--- src/rtl/trng_word_packer_if.sv ---
// Host-facing bundle of the TRNG word packer: serial bit input, word
// valid/ready output, and the fill/overflow/health status lines.
interface trng_word_packer_if #(
  parameter int WORD_W = 8,
  parameter int DEPTH  = 4
);
  logic                       in_valid;
  logic                       in_bit;
  logic                       word_valid;
  logic                       word_ready;
  logic [WORD_W-1:0]          word;
  logic [$clog2(DEPTH):0]     fill_level;
  logic                       overflow;
  logic                       health_fail;

  modport master (
    output in_valid, in_bit, word_ready,
    input  word_valid, word, fill_level, overflow, health_fail
  );

  modport slave (
    input  in_valid, in_bit, word_ready,
    output word_valid, word, fill_level, overflow, health_fail
  );
endinterface

--- src/rtl/trng_word_packer.sv ---
// Packs accepted TRNG bits LSB-first into words, buffers them in a small FIFO,
// and runs a repetition-count health test that latches and flushes on failure.
module trng_word_packer #(
  parameter int WORD_W     = 8,
  parameter int DEPTH      = 4,
  parameter int RCT_CUTOFF = 32
) (
  input logic               clk,
  input logic               reset,
  trng_word_packer_if.slave bus
);
  localparam int AW = $clog2(DEPTH);
  localparam int FW = AW + 1;
  localparam int CW = $clog2(WORD_W);
  localparam int RW = $clog2(RCT_CUTOFF + 1);

  logic [FW-1:0]     wr_ptr_r;
  logic [FW-1:0]     rd_ptr_r;
  logic [FW-1:0]     fill_r;
  logic              word_valid_r;
  logic              overflow_r;
  logic              health_fail_r;
  logic              prev_bit_r;
  logic [CW-1:0]     bit_cnt_r;
  logic [WORD_W-1:0] shift_r;
  logic [RW-1:0]     run_cnt_r;
  logic [WORD_W-1:0] mem_r [DEPTH];

  logic              accept_s;
  logic              pop_s;
  logic              full_s;
  logic              word_done_s;
  logic              fail_s;
  logic              push_s;
  logic              drop_s;
  logic [WORD_W-1:0] packed_s;
  logic [RW-1:0]     run_next_s;
  logic [FW-1:0]     fill_next_s;

  // Acceptance, packing, health-test and FIFO control decisions for this edge.
  always_comb begin
    accept_s    = bus.in_valid && !health_fail_r;
    pop_s       = word_valid_r && bus.word_ready;
    full_s      = (wr_ptr_r[AW] != rd_ptr_r[AW]) &&
                  (wr_ptr_r[AW-1:0] == rd_ptr_r[AW-1:0]);
    packed_s    = shift_r;
    packed_s[bit_cnt_r] = bus.in_bit;
    word_done_s = accept_s && (bit_cnt_r == CW'(WORD_W - 1));

    // A zero run count means no bit has been seen since reset.
    if (!accept_s) begin
      run_next_s = run_cnt_r;
    end else if ((run_cnt_r != RW'(0)) && (bus.in_bit == prev_bit_r)) begin
      if (run_cnt_r == RW'(RCT_CUTOFF)) begin
        run_next_s = run_cnt_r;
      end else begin
        run_next_s = run_cnt_r + RW'(1);
      end
    end else begin
      run_next_s = RW'(1);
    end

    fail_s = accept_s && (run_next_s == RW'(RCT_CUTOFF));
    push_s = word_done_s && !fail_s && (!full_s || pop_s);
    drop_s = word_done_s && !fail_s && full_s && !pop_s;

    if (push_s && !pop_s) begin
      fill_next_s = fill_r + FW'(1);
    end else if (!push_s && pop_s) begin
      fill_next_s = fill_r - FW'(1);
    end else begin
      fill_next_s = fill_r;
    end
  end

  // Control state: pointers, fill, flags, packer and run counter.
  always_ff @(posedge clk) begin
    if (reset) begin
      wr_ptr_r      <= FW'(0);
      rd_ptr_r      <= FW'(0);
      fill_r        <= FW'(0);
      word_valid_r  <= 1'b0;
      overflow_r    <= 1'b0;
      health_fail_r <= 1'b0;
      prev_bit_r    <= 1'b0;
      bit_cnt_r     <= CW'(0);
      shift_r       <= WORD_W'(0);
      run_cnt_r     <= RW'(0);
    end else begin
      if (fail_s) begin
        // Flush everything buffered and discard any word completing now.
        health_fail_r <= 1'b1;
        rd_ptr_r      <= wr_ptr_r;
        fill_r        <= FW'(0);
        word_valid_r  <= 1'b0;
        bit_cnt_r     <= CW'(0);
        shift_r       <= WORD_W'(0);
      end else begin
        if (push_s) begin
          wr_ptr_r <= wr_ptr_r + FW'(1);
        end
        if (pop_s) begin
          rd_ptr_r <= rd_ptr_r + FW'(1);
        end
        fill_r       <= fill_next_s;
        word_valid_r <= (fill_next_s != FW'(0));
        if (drop_s) begin
          overflow_r <= 1'b1;
        end
        if (accept_s) begin
          if (word_done_s) begin
            bit_cnt_r <= CW'(0);
            shift_r   <= WORD_W'(0);
          end else begin
            bit_cnt_r <= bit_cnt_r + CW'(1);
            shift_r   <= packed_s;
          end
        end
      end
      if (accept_s) begin
        run_cnt_r  <= run_next_s;
        prev_bit_r <= bus.in_bit;
      end
    end
  end

  // FIFO storage; the completed word includes the bit accepted this edge.
  always_ff @(posedge clk) begin
    if (push_s) begin
      mem_r[wr_ptr_r[AW-1:0]] <= packed_s;
    end
  end

  assign bus.word        = mem_r[rd_ptr_r[AW-1:0]];
  assign bus.word_valid  = word_valid_r;
  assign bus.fill_level  = fill_r;
  assign bus.overflow    = overflow_r;
  assign bus.health_fail = health_fail_r;
endmodule
--- src/flat_wrapper.sv ---
// flat-port wrapper written by rule: the top's interface ports become plain ports
module trng_word_packer_flat 
#(
  parameter int WORD_W     = 8,
  parameter int DEPTH      = 4,
  parameter int RCT_CUTOFF = 32
)
  (clk, reset, bus_in_valid, bus_in_bit, bus_word_ready, bus_word_valid, bus_word, bus_fill_level, bus_overflow, bus_health_fail);
  trng_word_packer_if #(.WORD_W(WORD_W), .DEPTH(DEPTH)) bus_i ();
  input logic clk;
  input logic reset;
  input wire logic [$bits(bus_i.in_valid)-1:0] bus_in_valid;
  input wire logic [$bits(bus_i.in_bit)-1:0] bus_in_bit;
  input wire logic [$bits(bus_i.word_ready)-1:0] bus_word_ready;
  output wire logic [$bits(bus_i.word_valid)-1:0] bus_word_valid;
  output wire logic [$bits(bus_i.word)-1:0] bus_word;
  output wire logic [$bits(bus_i.fill_level)-1:0] bus_fill_level;
  output wire logic [$bits(bus_i.overflow)-1:0] bus_overflow;
  output wire logic [$bits(bus_i.health_fail)-1:0] bus_health_fail;
  assign bus_i.in_valid = bus_in_valid;
  assign bus_i.in_bit = bus_in_bit;
  assign bus_i.word_ready = bus_word_ready;
  assign bus_word_valid = bus_i.word_valid;
  assign bus_word = bus_i.word;
  assign bus_fill_level = bus_i.fill_level;
  assign bus_overflow = bus_i.overflow;
  assign bus_health_fail = bus_i.health_fail;
  trng_word_packer #(.WORD_W(WORD_W), .DEPTH(DEPTH), .RCT_CUTOFF(RCT_CUTOFF)) u_core (.clk(clk), .reset(reset), .bus(bus_i));
endmodule
--- config.mk ---
export PLATFORM = asap7
export DESIGN_NAME = trng_word_packer_flat
export DESIGN_NICKNAME = d
export VERILOG_FILES = /design/src/rtl/trng_word_packer_if.sv /design/src/rtl/trng_word_packer.sv /design/src/flat_wrapper.sv
export SDC_FILE = /design/constraint.sdc
export NUM_CORES = 1
export LEC_CHECK = 0
export BUFFER_PORTS_ARGS = -buffer_cell BUFx2_ASAP7_75t_R
export CORE_UTILIZATION = 50
export CORNER = WC
export CTS_BUF_LIST = BUFx8_ASAP7_75t_R
export CTS_CLUSTER_SIZE = 12
export DETAILED_ROUTE_END_ITERATION = 7
export PLACE_DENSITY_LB_ADDON = 0.08
export SLEW_MARGIN = 30
export SYNTH_ARGS = -nofsm -noshare
export SYNTH_HDL_FRONTEND = slang
export SYNTH_SLANG_ARGS = --single-unit
export TNS_END_PERCENT = 5
--- constraint.sdc ---
# times in ps, capacitances in fF
create_clock -name clk -period 580 [get_ports clk]
set_input_delay 58 -clock clk [delete_from_list [all_inputs] [get_ports clk]]
set_output_delay 58 -clock clk [all_outputs]
set_load 5 [all_outputs]
# After elaboration in Yosys (flattened, before gate mapping)
# Memory sizes are Yosys's and may differ from the RTL's. A register that Yosys moved wholly into a read port is not among the register bits.
# Index checks and enable logic that the tools add are counted.
[totals]
register_bits = 30
latchBits = 0
mem_bits_rw = 32
rom_bits = 0
input_bits = 5
out_inout_bits = 14
wordCells = 67
n_memories = 1
[op_classes]
addsub = 6
n_mul = 0
div = 0
order_cmp = 2
eq_ne = 6
shift = 0
n_mux = 16
n_bitwise = 1
n_reduce_logical = 25
[memory_table]
columns = ["name", "depth", "word_bits", "rd", "rd_clocked_by_memory_dff", "write_ports", "line", "rtl"]
rows = [
  ["u_core.mem_r", 4, 8, 1, 1, 1, "trng_word_packer.sv:27", "logic [WORD_W-1:0] mem_r [DEPTH];"],
]
[ops]
columns = ["op", "n"]
rows = [
  ["$mux 6", 3],
  ["$mux 3", 5],
  ["$logic_and 1x1->1", 13],
  ["$add 3x1->3 const B", 4],
  ["$eq 6x6->1 const B", 2],
  ["$bwmux 8", 1],
  ["$mux 8", 1],
  ["$add 6x1->6 const B", 1],
  ["$reduce_bool 6->1", 1],
  ["$logic_not 1->1", 5],
  ["$lt 3x4->1 const B", 1],
  ["$mux 2", 2],
  ["$reduce_and 2->1", 2],
  ["$demux 1 s3", 1],
  ["$eq 3x3->1 const B", 1],
  ["$ge 3x1->1 const B", 1],
  ["$mux 1", 3],
  ["$reduce_bool 3->1", 1],
  ["$sub 3x1->3 const B", 1],
  ["$eq 2x2->1", 1],
  ["$reduce_bool 2->1", 1],
  ["$reduce_or 2->1", 1],
  ["$eq 1x1->1", 1],
  ["$logic_or 1x1->1", 1],
  ["other kinds (2)", 2],
]

# Longest topological paths before layout
# Gate-level depths: netlist of the first run.
[depth]
depth_word = 14
mapped_depth = 9

# Least setup slack after synthesis of the first run
# OpenSTA, ideal clock, no wires.
[synth_path]
path_kind = "register to register"
from = "register u_core.prev_bit_r"
to = "memory u_core.mem_r[2][7]"
arrival_time_ps = 513.0
required_ps = 550.1
setup_slack_ps = 37.1
path_stages_with_launch = 8
path_buffers = 1
synth_period_minus_slack_ps = 542.9
cell_sequence = "DFFHQNx1 XNOR2x2 AOI211x1 AO211x2 AOI211x1 BUFx6f AND3x1 AOI21x1"
[synth_between]
elab_chain_cells = 11
[synth_rtl]
columns = ["element", "line", "rtl"]
rows = [
  ["start, declared", "trng_word_packer.sv:23", "logic prev_bit_r;"],
  ["start signal, assigned", "trng_word_packer.sv:122", "prev_bit_r <= bus.in_bit;"],
  ["$eq 1x1->1", "trng_word_packer.sv:53", "end else if ((run_cnt_r != RW'(0)) && (bus.in_bit == prev_bit_r)) begin"],
  ["$logic_and 1x1->1", "trng_word_packer.sv:53", ""],
  ["$mux 6", "trng_word_packer.sv:53", ""],
  ["$mux 6", "trng_word_packer.sv:51", "if (!accept_s) begin"],
  ["$eq 6x6->1", "trng_word_packer.sv:63", "fail_s = accept_s && (run_next_s == RW'(RCT_CUTOFF));"],
  ["$logic_and 1x1->1", "trng_word_packer.sv:63", ""],
  ["$logic_not 1->1", "trng_word_packer.sv:64", "push_s = word_done_s && !fail_s && (!full_s || pop_s);"],
  ["$logic_and 1x1->1 (2 in series)", "trng_word_packer.sv:64", ""],
  ["$mux 1", "trng_word_packer.sv:129", "if (push_s) begin"],
  ["$mux 1 (implied by the code)", "trng_word_packer.sv:130", "mem_r[wr_ptr_r[AW-1:0]] <= packed_s;"],
  ["end, declared", "trng_word_packer.sv:27", ""],
]
# Every way passes these cells.

# Worst setup path after layout of the first run
[layout_path]
from = "register u_core.run_cnt_r[0]"
to = "memory u_core.mem_r[1][6]"
[layout_between]
elab_chain_cells = 11
word_cells_on_any_way = 14
cone_classes = "add/sub (1); eq/ne (2); mux (5); reduce/logical (6)"
[layout_rtl]
columns = ["element", "line", "rtl"]
rows = [
  ["start, declared", "trng_word_packer.sv:26", "logic [RW-1:0] run_cnt_r;"],
  ["start signal, assigned", "trng_word_packer.sv:121", "run_cnt_r <= run_next_s;"],
  ["$add 6x1->6, or another cell as far along", "trng_word_packer.sv:57", "run_next_s = run_cnt_r + RW'(1);"],
  ["$mux 6 / $logic_and 1x1->1 (equally long branches)", "trng_word_packer.sv:54, trng_word_packer.sv:53", ""],
  ["$mux 6", "trng_word_packer.sv:53", ""],
  ["$mux 6 (*)", "trng_word_packer.sv:51", ""],
  ["$eq 6x6->1 (*)", "trng_word_packer.sv:63", ""],
  ["$logic_and 1x1->1 (*)", "trng_word_packer.sv:63", ""],
  ["$logic_not 1->1 (*)", "trng_word_packer.sv:64", ""],
  ["$logic_and 1x1->1 (*) (2 in series)", "trng_word_packer.sv:64", ""],
  ["$mux 1 (*)", "trng_word_packer.sv:129", ""],
  ["$mux 1 (implied by the code) (*)", "trng_word_packer.sv:130", ""],
]
# Mark *: on every way between the ends. The rest lies on a longest branch, timed or not.

==> qor.csv, run 1 <==
metric;value;unit
postRouteAntennaNets;0;
dieArea;148;sq um
grt_first_pass_wirelength;1480;um
pwr-share-seq;0.506;
cts.repair.resized;0;
post-cts-setup-buffers;0;
totalNegativeSetupSlack;0;ps
ys_warn_count;1;
p_int;0.165;mW
postLayoutCoreUtil;0.553;
core-area;101;sq um
syn_to_final_growth;8.10;%
first_pass_iters;4;
initial_core_util;0.511;
p_leak;777;nW
tritoncts;done;
syn-num-nets;413;
slew-limit-headroom;0.540;
worstMarginPinSlew;147;ps
synth_cells;408;
die_h;12.2;um
ys_seq_area_frac;0.360;
period_minus_slack;540;ps
drv_slew;0;
ctsHoldBuffers;0;
wl_per_cell;1.79;um
critical_path.max_stage_delay;118;ps
dieWidth;12.2;um
max_cap_viol_count;0;
grt.overflow.total;0;
end_kind;register;
netSwitchingFraction;0.240;
wl_m2;404;um
yosys.area_share.simple;0.229;
worst_path_max_delay_cell;DFFHQNx1;
path_clk_slew;20;ps
post_drt_via_cell_ratio;7.00;
synth_ff_type;DFFHQNx1;
hold_class;in -> reg;
grt_usage;0.0759;
clkSinkCount;64;
dpl.cell_count;483;
hold_viol;0;
num_rows;37;
routed_wl;894;um
drt-initial-drc-count;91;
ys_ff_latch;64;
dpl.hpwl;638;um
p_sw;0.0524;mW
syn_area;51.9;sq um
port_buffers;18;
crit_arrival;594;ps
cp_max_fo;16;
setup_viol;0;
antennaDiodeCount;0;
synth-xor-area-share;0.0340;
io_pins;19;
drc;0;
fin_cells;499;
p_comb_frac;0.121;
required;634;ps
synth_adder_area_share;0;
fmax;1850;MHz
clock_latency;73;ps
fin_skew;3.55;ps
cp-start-kind;register;
p_clk_frac;0.373;
routed-wl-m4;63;um
clock_path_buffers;2;
vias;3493;
placed_area;53.8;sq um
final_nets;427;
wl_m3;404;um
gp_congestion;0.533;
async_reset_ff_frac;0;
avgSynthCellArea;0.127;sq um
hold_slack;21.6;ps
p_per_area;3890;nW/um^2
path_cells;OR4x1 -> OA221x2 -> OR3x1 -> OA211x2 -> NAND2x1 -> OA21x2;
grt_pass1_vias;3145;
htreeDepth;3;
ir_worst_vdd;1.79;mV
synth_comb_area_leader;compound AO/OA/AOI/OAI gates;
worstSetupPathType;reg -> reg;
rsz0062_at_grt;false;
grt_max_degree;33;
status;finished, final reports clean;
cts_inserted_buffers;9;
clock-root-buffer;BUFx8;
fin_crit_sh;0.931;
synth_compound_area_frac;0.291;
final_design_area_no_fill;56.1;sq um
drive_gt1_frac;0.334;
yosys.cell_types.count;37;
==> state kept, by name, indices dropped and copies added, names as in the netlist, named ones only <==
signal / flops
u_core.wr_ptr_r: 3
u_core.bit_cnt_r: 3
u_core.shift_r: 8
u_core.bus.health_fail: 1
u_core.mem_r: 32
u_core.bus.fill_level: 3
u_core.bus.word_valid: 1
u_core.bus.overflow: 1
u_core.prev_bit_r: 1
u_core.run_cnt_r: 6
u_core.rd_ptr_r: 3
==> synth_stat cells, types with 7 or more instances <==
cell type,instances,area share
AND2x2,18,0.030
OA21x2,37,0.073
INVx1,49,0.041
XNOR2x2,7,0.022
OA211x2,12,0.027
OAI22x1,8,0.022
AOI21x1,13,0.029
AND3x2,7,0.014
AND3x1,17,0.029
OR3x1,10,0.017
BUFx2,17,0.024
AO21x1,38,0.064
DFFHQNx1,64,0.36
NOR2x1,19,0.032
NAND2x1,38,0.064
==> metrics by stage <==
step / setup slack [ps] / power (mW)
3_3_place_gp: 47.0 / 0.140
5_1_grt: 24.7 / 0.224
4_1_cts: 42.2 / 0.219
2_1_floorplan: 37.1 / 0.136
3_5_place_dp: 39.7 / 0.140
6_report: 40.0 / 0.218
==> cells in the final DEF, fill, tap and decap left out, types with 2 or more instances in the layout <==
cell type / n
AND3x1: 17
AND2x2: 18
OAI21x1: 6
DFFHQNx1: 63
BUFx8: 10
AND3x2: 7
NOR2x1: 19
OR3x1: 10
AO211x2: 6
OR5x1: 3
OA211x2: 12
OR2x2: 3
BUFx6f: 2
XOR2x2: 4
NAND2x2: 2
AND4x1: 3
OA21x2: 37
AND4x2: 3
AOI21x1: 13
AO21x1: 38
AO32x1: 2
INVx1: 52
XNOR2x2: 7
AOI221x1: 2
AOI211x1: 3
BUFx2: 25
NAND2x1: 38
OAI22x1: 8
==> logic make-up after synthesis <==
family,after synthesis
simple gates,127
xor+xnor,11
buf+inv,75
compound gates,131
flops,64
==> critical path, delay by kind of cell (launching register included) <==
kind / cells / cell delay, ps
AND/OR/NAND/NOR: 3 / 191
flip-flops: 1 / 118
AO/OA/AOI/OAI: 3 / 207
==> power by group through the flow <==
stage | registers [mW] | logic (mW) | clock network [mW]
3_5_place_dp | 0.114 | 0.0260 | 0
5_1_grt | 0.110 | 0.0276 | 0.0856
4_1_cts | 0.110 | 0.0261 | 0.0823
3_3_place_gp | 0.114 | 0.0260 | 0
6_report | 0.110 | 0.0263 | 0.0813
2_1_floorplan | 0.112 | 0.0245 | 0
==> cell type report <==
| type | instances | area (sq um) |
|---|---|---|
| flip-flops and latches | 64 | 18.7 |
| inverters | 49 | 2.14 |
| clock buffers | 10 | 1.75 |
| well taps | 74 | 2.16 |
| multi-input cells | 269 | 28.7 |
| repair buffers | 29 | 2.41 |
| fillers | 563 | 45.4 |
| clock inverters | 4 | 0.190 |
==> path summary, 6_finish.rpt <==
path	start	end	slack (ps)	depth (start not counted)
setup / recovery	u_core.run_cnt_r[0]$_SDFFE_PP0P_	u_core.mem_r[1][6]$_DFFE_PP_	40	6
hold / removal	reset	u_core.rd_ptr_r[2]$_SDFFE_PP0P_	22	2
setup reg to reg	u_core.run_cnt_r[0]$_SDFFE_PP0P_	u_core.mem_r[1][6]$_DFFE_PP_	40	6
hold reg to reg	u_core.bus.overflow$_SDFFE_PP0P_	u_core.bus.overflow$_SDFFE_PP0P_	80	1
==> layer usage <==
metal,GRT usage,vias to the layer above,share of wire
M6,0,0,0
M4,0.0147,23,0.070
M3,0.139,152,0.45
M7,0,-,0
M5,0.0254,0,0.025
M2,0.194,1905,0.45
M1,-,1413,-
Note: power is estimated with default switching activity, not from simulation.
==> run 2, diff against run 1 <==
--- a/config.mk
+++ b/config.mk
@@ -6,7 +6,7 @@
 export NUM_CORES = 1
 export LEC_CHECK = 0
 export BUFFER_PORTS_ARGS = -buffer_cell BUFx2_ASAP7_75t_R
-export CORE_UTILIZATION = 50
+export CORE_UTILIZATION = 45
 export CORNER = WC
 export CTS_BUF_LIST = BUFx8_ASAP7_75t_R
 export CTS_CLUSTER_SIZE = 12
==> constraint.sdc (replaced) <==
# times in ps, capacitances in fF
create_clock -name clk -period 550 [get_ports clk]
set_input_delay 55 -clock clk [delete_from_list [all_inputs] [get_ports clk]]
set_output_delay 55 -clock clk [all_outputs]
set_load 5 [all_outputs]
==> run 2 against run 1 <==
  * Largest power group unchanged
  * Sequential cell count did not move
  * First-iteration DRC count fell by 46%
  * Global-route usage fell by 0.28 points
  * Sequential share of layout area fell by 0.36 points
  * Largest cell class unchanged
  * Cell area rose by 1.1%
  * Combinational power rose by 6%
==> qor.csv, run 2 (synthesis gave the netlist of run 1 again) <==
metric;value;unit;change
reg2reg_depth;6;;unchanged
tritoncts;done;;unchanged
required;606;ps;was 634 ps
die_h;12.7;um;was 12.2 um
hold_depth;2;;unchanged
p_comb_frac;0.118;;was 0.121
fillers;632;;was 563
p_leak;787;nW;was 777 nW
drt-initial-drc-count;49;;was 91
reg2reg_to;u_core.mem_r[1][6]$_DFFE_PP_;;unchanged
ff_latch_area;18.7;sq um;unchanged
first_pass_iters;2;;was 4
p_sw;0.0612;mW;was 0.0524 mW
htreeDepth;3;;unchanged
cp-start-kind;register;;unchanged
core-area;113;sq um;was 101 sq um
setup_viol;0;;unchanged
antennaDiodeCount;0;;unchanged
clkSinkCount;64;;unchanged
path_clk_slew;22;ps;was 20 ps
vias;3429;;was 3493
cts_inserted_buffers;9;;unchanged
crit_start;u_core.run_cnt_r[2]$_SDFFE_PP0P_;;was u_core.run_cnt_r[0]$_SDFFE_PP0P_
wl_per_cell;1.81;um;was 1.79 um
initial_core_util;0.461;;was 0.511
clock-root-buffer;BUFx8;;unchanged
dieWidth;12.7;um;was 12.2 um
num_rows;39;;was 37
fmax;1980;MHz;was 1850 MHz
drive_gt1_frac;0.348;;was 0.334
post-cts-setup-buffers;0;;unchanged
worstSetupPathType;reg -> reg;;unchanged
grt_usage;0.0731;;was 0.0759
totalNegativeSetupSlack;0;ps;unchanged
worstMarginPinSlew;142;ps;was 147 ps
crit_arrival;562;ps;was 594 ps
regToRegSetupSlack;44;ps;was 40 ps
p_per_area;4190;nW/um^2;was 3890 nW/um^2
p_int;0.176;mW;was 0.165 mW
syn_to_final_growth;9.28;%;was 8.10%
dpl.hpwl;673;um;was 638 um
hp-start;reset;;unchanged
final_common_cell;DFFHQNx1;;unchanged
dieArea;162;sq um;was 148 sq um
final_nets;431;;was 427
status;finished, final reports clean;;unchanged
grt_first_pass_wirelength;1540;um;was 1480 um
ir_worst_vdd;2.22;mV;was 1.79 mV
multi_input_area;28.7;sq um;unchanged
grt_pass1_vias;3194;;was 3145
netSwitchingFraction;0.258;;was 0.240
routed_wl;920;um;was 894 um
p_clk_frac;0.395;;was 0.373
fin_cells;509;;was 499
clock_latency;76;ps;was 73 ps
io_pins;19;;unchanged
gp_congestion;0.507;;was 0.533
hold_viol;0;;unchanged
dp_slack;45.5;ps;was 39.7 ps
port_buffers;18;;unchanged
fin_crit_sh;0.920;;was 0.931
ctsHoldBuffers;0;;unchanged
hold-path-endpoint;u_core.bus.overflow$_SDFFE_PP0P_;;was u_core.rd_ptr_r[2]$_SDFFE_PP0P_
drv_slew;0;;unchanged
period_minus_slack;506;ps;was 540 ps
cp_max_fo;16;;unchanged
grt.overflow.total;0;;unchanged
largest_register_ffs;32;;unchanged
postRouteAntennaNets;0;;unchanged
end_kind;register;;unchanged
setup_ws;43.9;ps;was 40.0 ps
drc;0;;unchanged
cts.repair.resized;0;;unchanged
slew-limit-headroom;0.557;;was 0.540
max_cap_viol_count;0;;unchanged
clock_path_buffers;2;;unchanged
hold_class;in -> reg;;unchanged
final_cell_mix;DFFHQNx1, INVx1, AO21x1, NAND2x1, OA21x2;;unchanged
pwr-share-seq;0.487;;was 0.506
grt_max_degree;33;;unchanged
dpl.cell_count;491;;was 483
post_drt_via_cell_ratio;6.74;;was 7.00
rr_startpoint;u_core.run_cnt_r[2]$_SDFFE_PP0P_;;was u_core.run_cnt_r[0]$_SDFFE_PP0P_
fin_skew;4.10;ps;was 3.55 ps
rsz0062_at_grt;false;;unchanged
## run 2: how the worst max path moves through the flow
stage / slack, ps / cells after the start / endpoint
finish: 44 / 6 / u_core.mem_r[1][6]$_DFFE_PP_
global route: 29 / 7 / u_core.mem_r[0][6]$_DFFE_PP_
CTS: 47 / 7 / u_core.bus.fill_level[1]$_SDFF_PP0_
detailed placement: 46 / 7 / u_core.mem_r[0][6]$_DFFE_PP_
global placement: 50 / 7 / u_core.mem_r[1][4]$_DFFE_PP_
floorplan: 7 / 7 / u_core.mem_r[2][7]$_DFFE_PP_
## run 2: per-layer routing
layer / vias to the layer above / wire length (um) / track usage
M1: 1423 / - / -
M2: 1878 / 416 / 0.174
M3: 116 / 437 / 0.142
M4: 12 / 52 / 0.0247
M5: 0 / 13 / 0.0171
M6: 0 / 0 / 0
M7: - / 0 / 0
## run 2: cell type report
class / instances / share of cell area
flip-flops and latches: 64 / 0.330
well taps: 78 / 0.0401
repair buffers: 33 / 0.0471
clock buffers: 10 / 0.0309
clock inverters: 6 / 0.00746
multi-input cells: 269 / 0.507
inverters: 49 / 0.0378
## run 2: power by group through the flow
stage          clock network (mW)  logic, mW  registers, mW
2_1_floorplan                   0     0.0258          0.118
3_3_place_gp                    0     0.0279          0.120
3_5_place_dp                    0     0.0278          0.120
4_1_cts                    0.0950     0.0280          0.116
5_1_grt                    0.0988     0.0296          0.116
6_report                   0.0940     0.0280          0.116
## run 2: per-stage QoR
stage,hold WS [ps],power [mW],area [sq um],util
floorplan,76.3,0.144,51.9,-
CTS,18.1,0.239,56.4,0.501
global placement,79.2,0.147,54.2,0.481
global route,17.9,0.244,56.7,0.503
finish,16.8,0.238,56.7,0.503
detailed placement,79.1,0.147,54.2,0.481
## run 2: worst max-delay path: stages, from the launching register on
cell and delay [ps]:
DFFHQNx1 106, OR4x1 86, OA221x2 72, OR3x1 53, OA211x2 90, NAND2x1 38
OA21x2 37
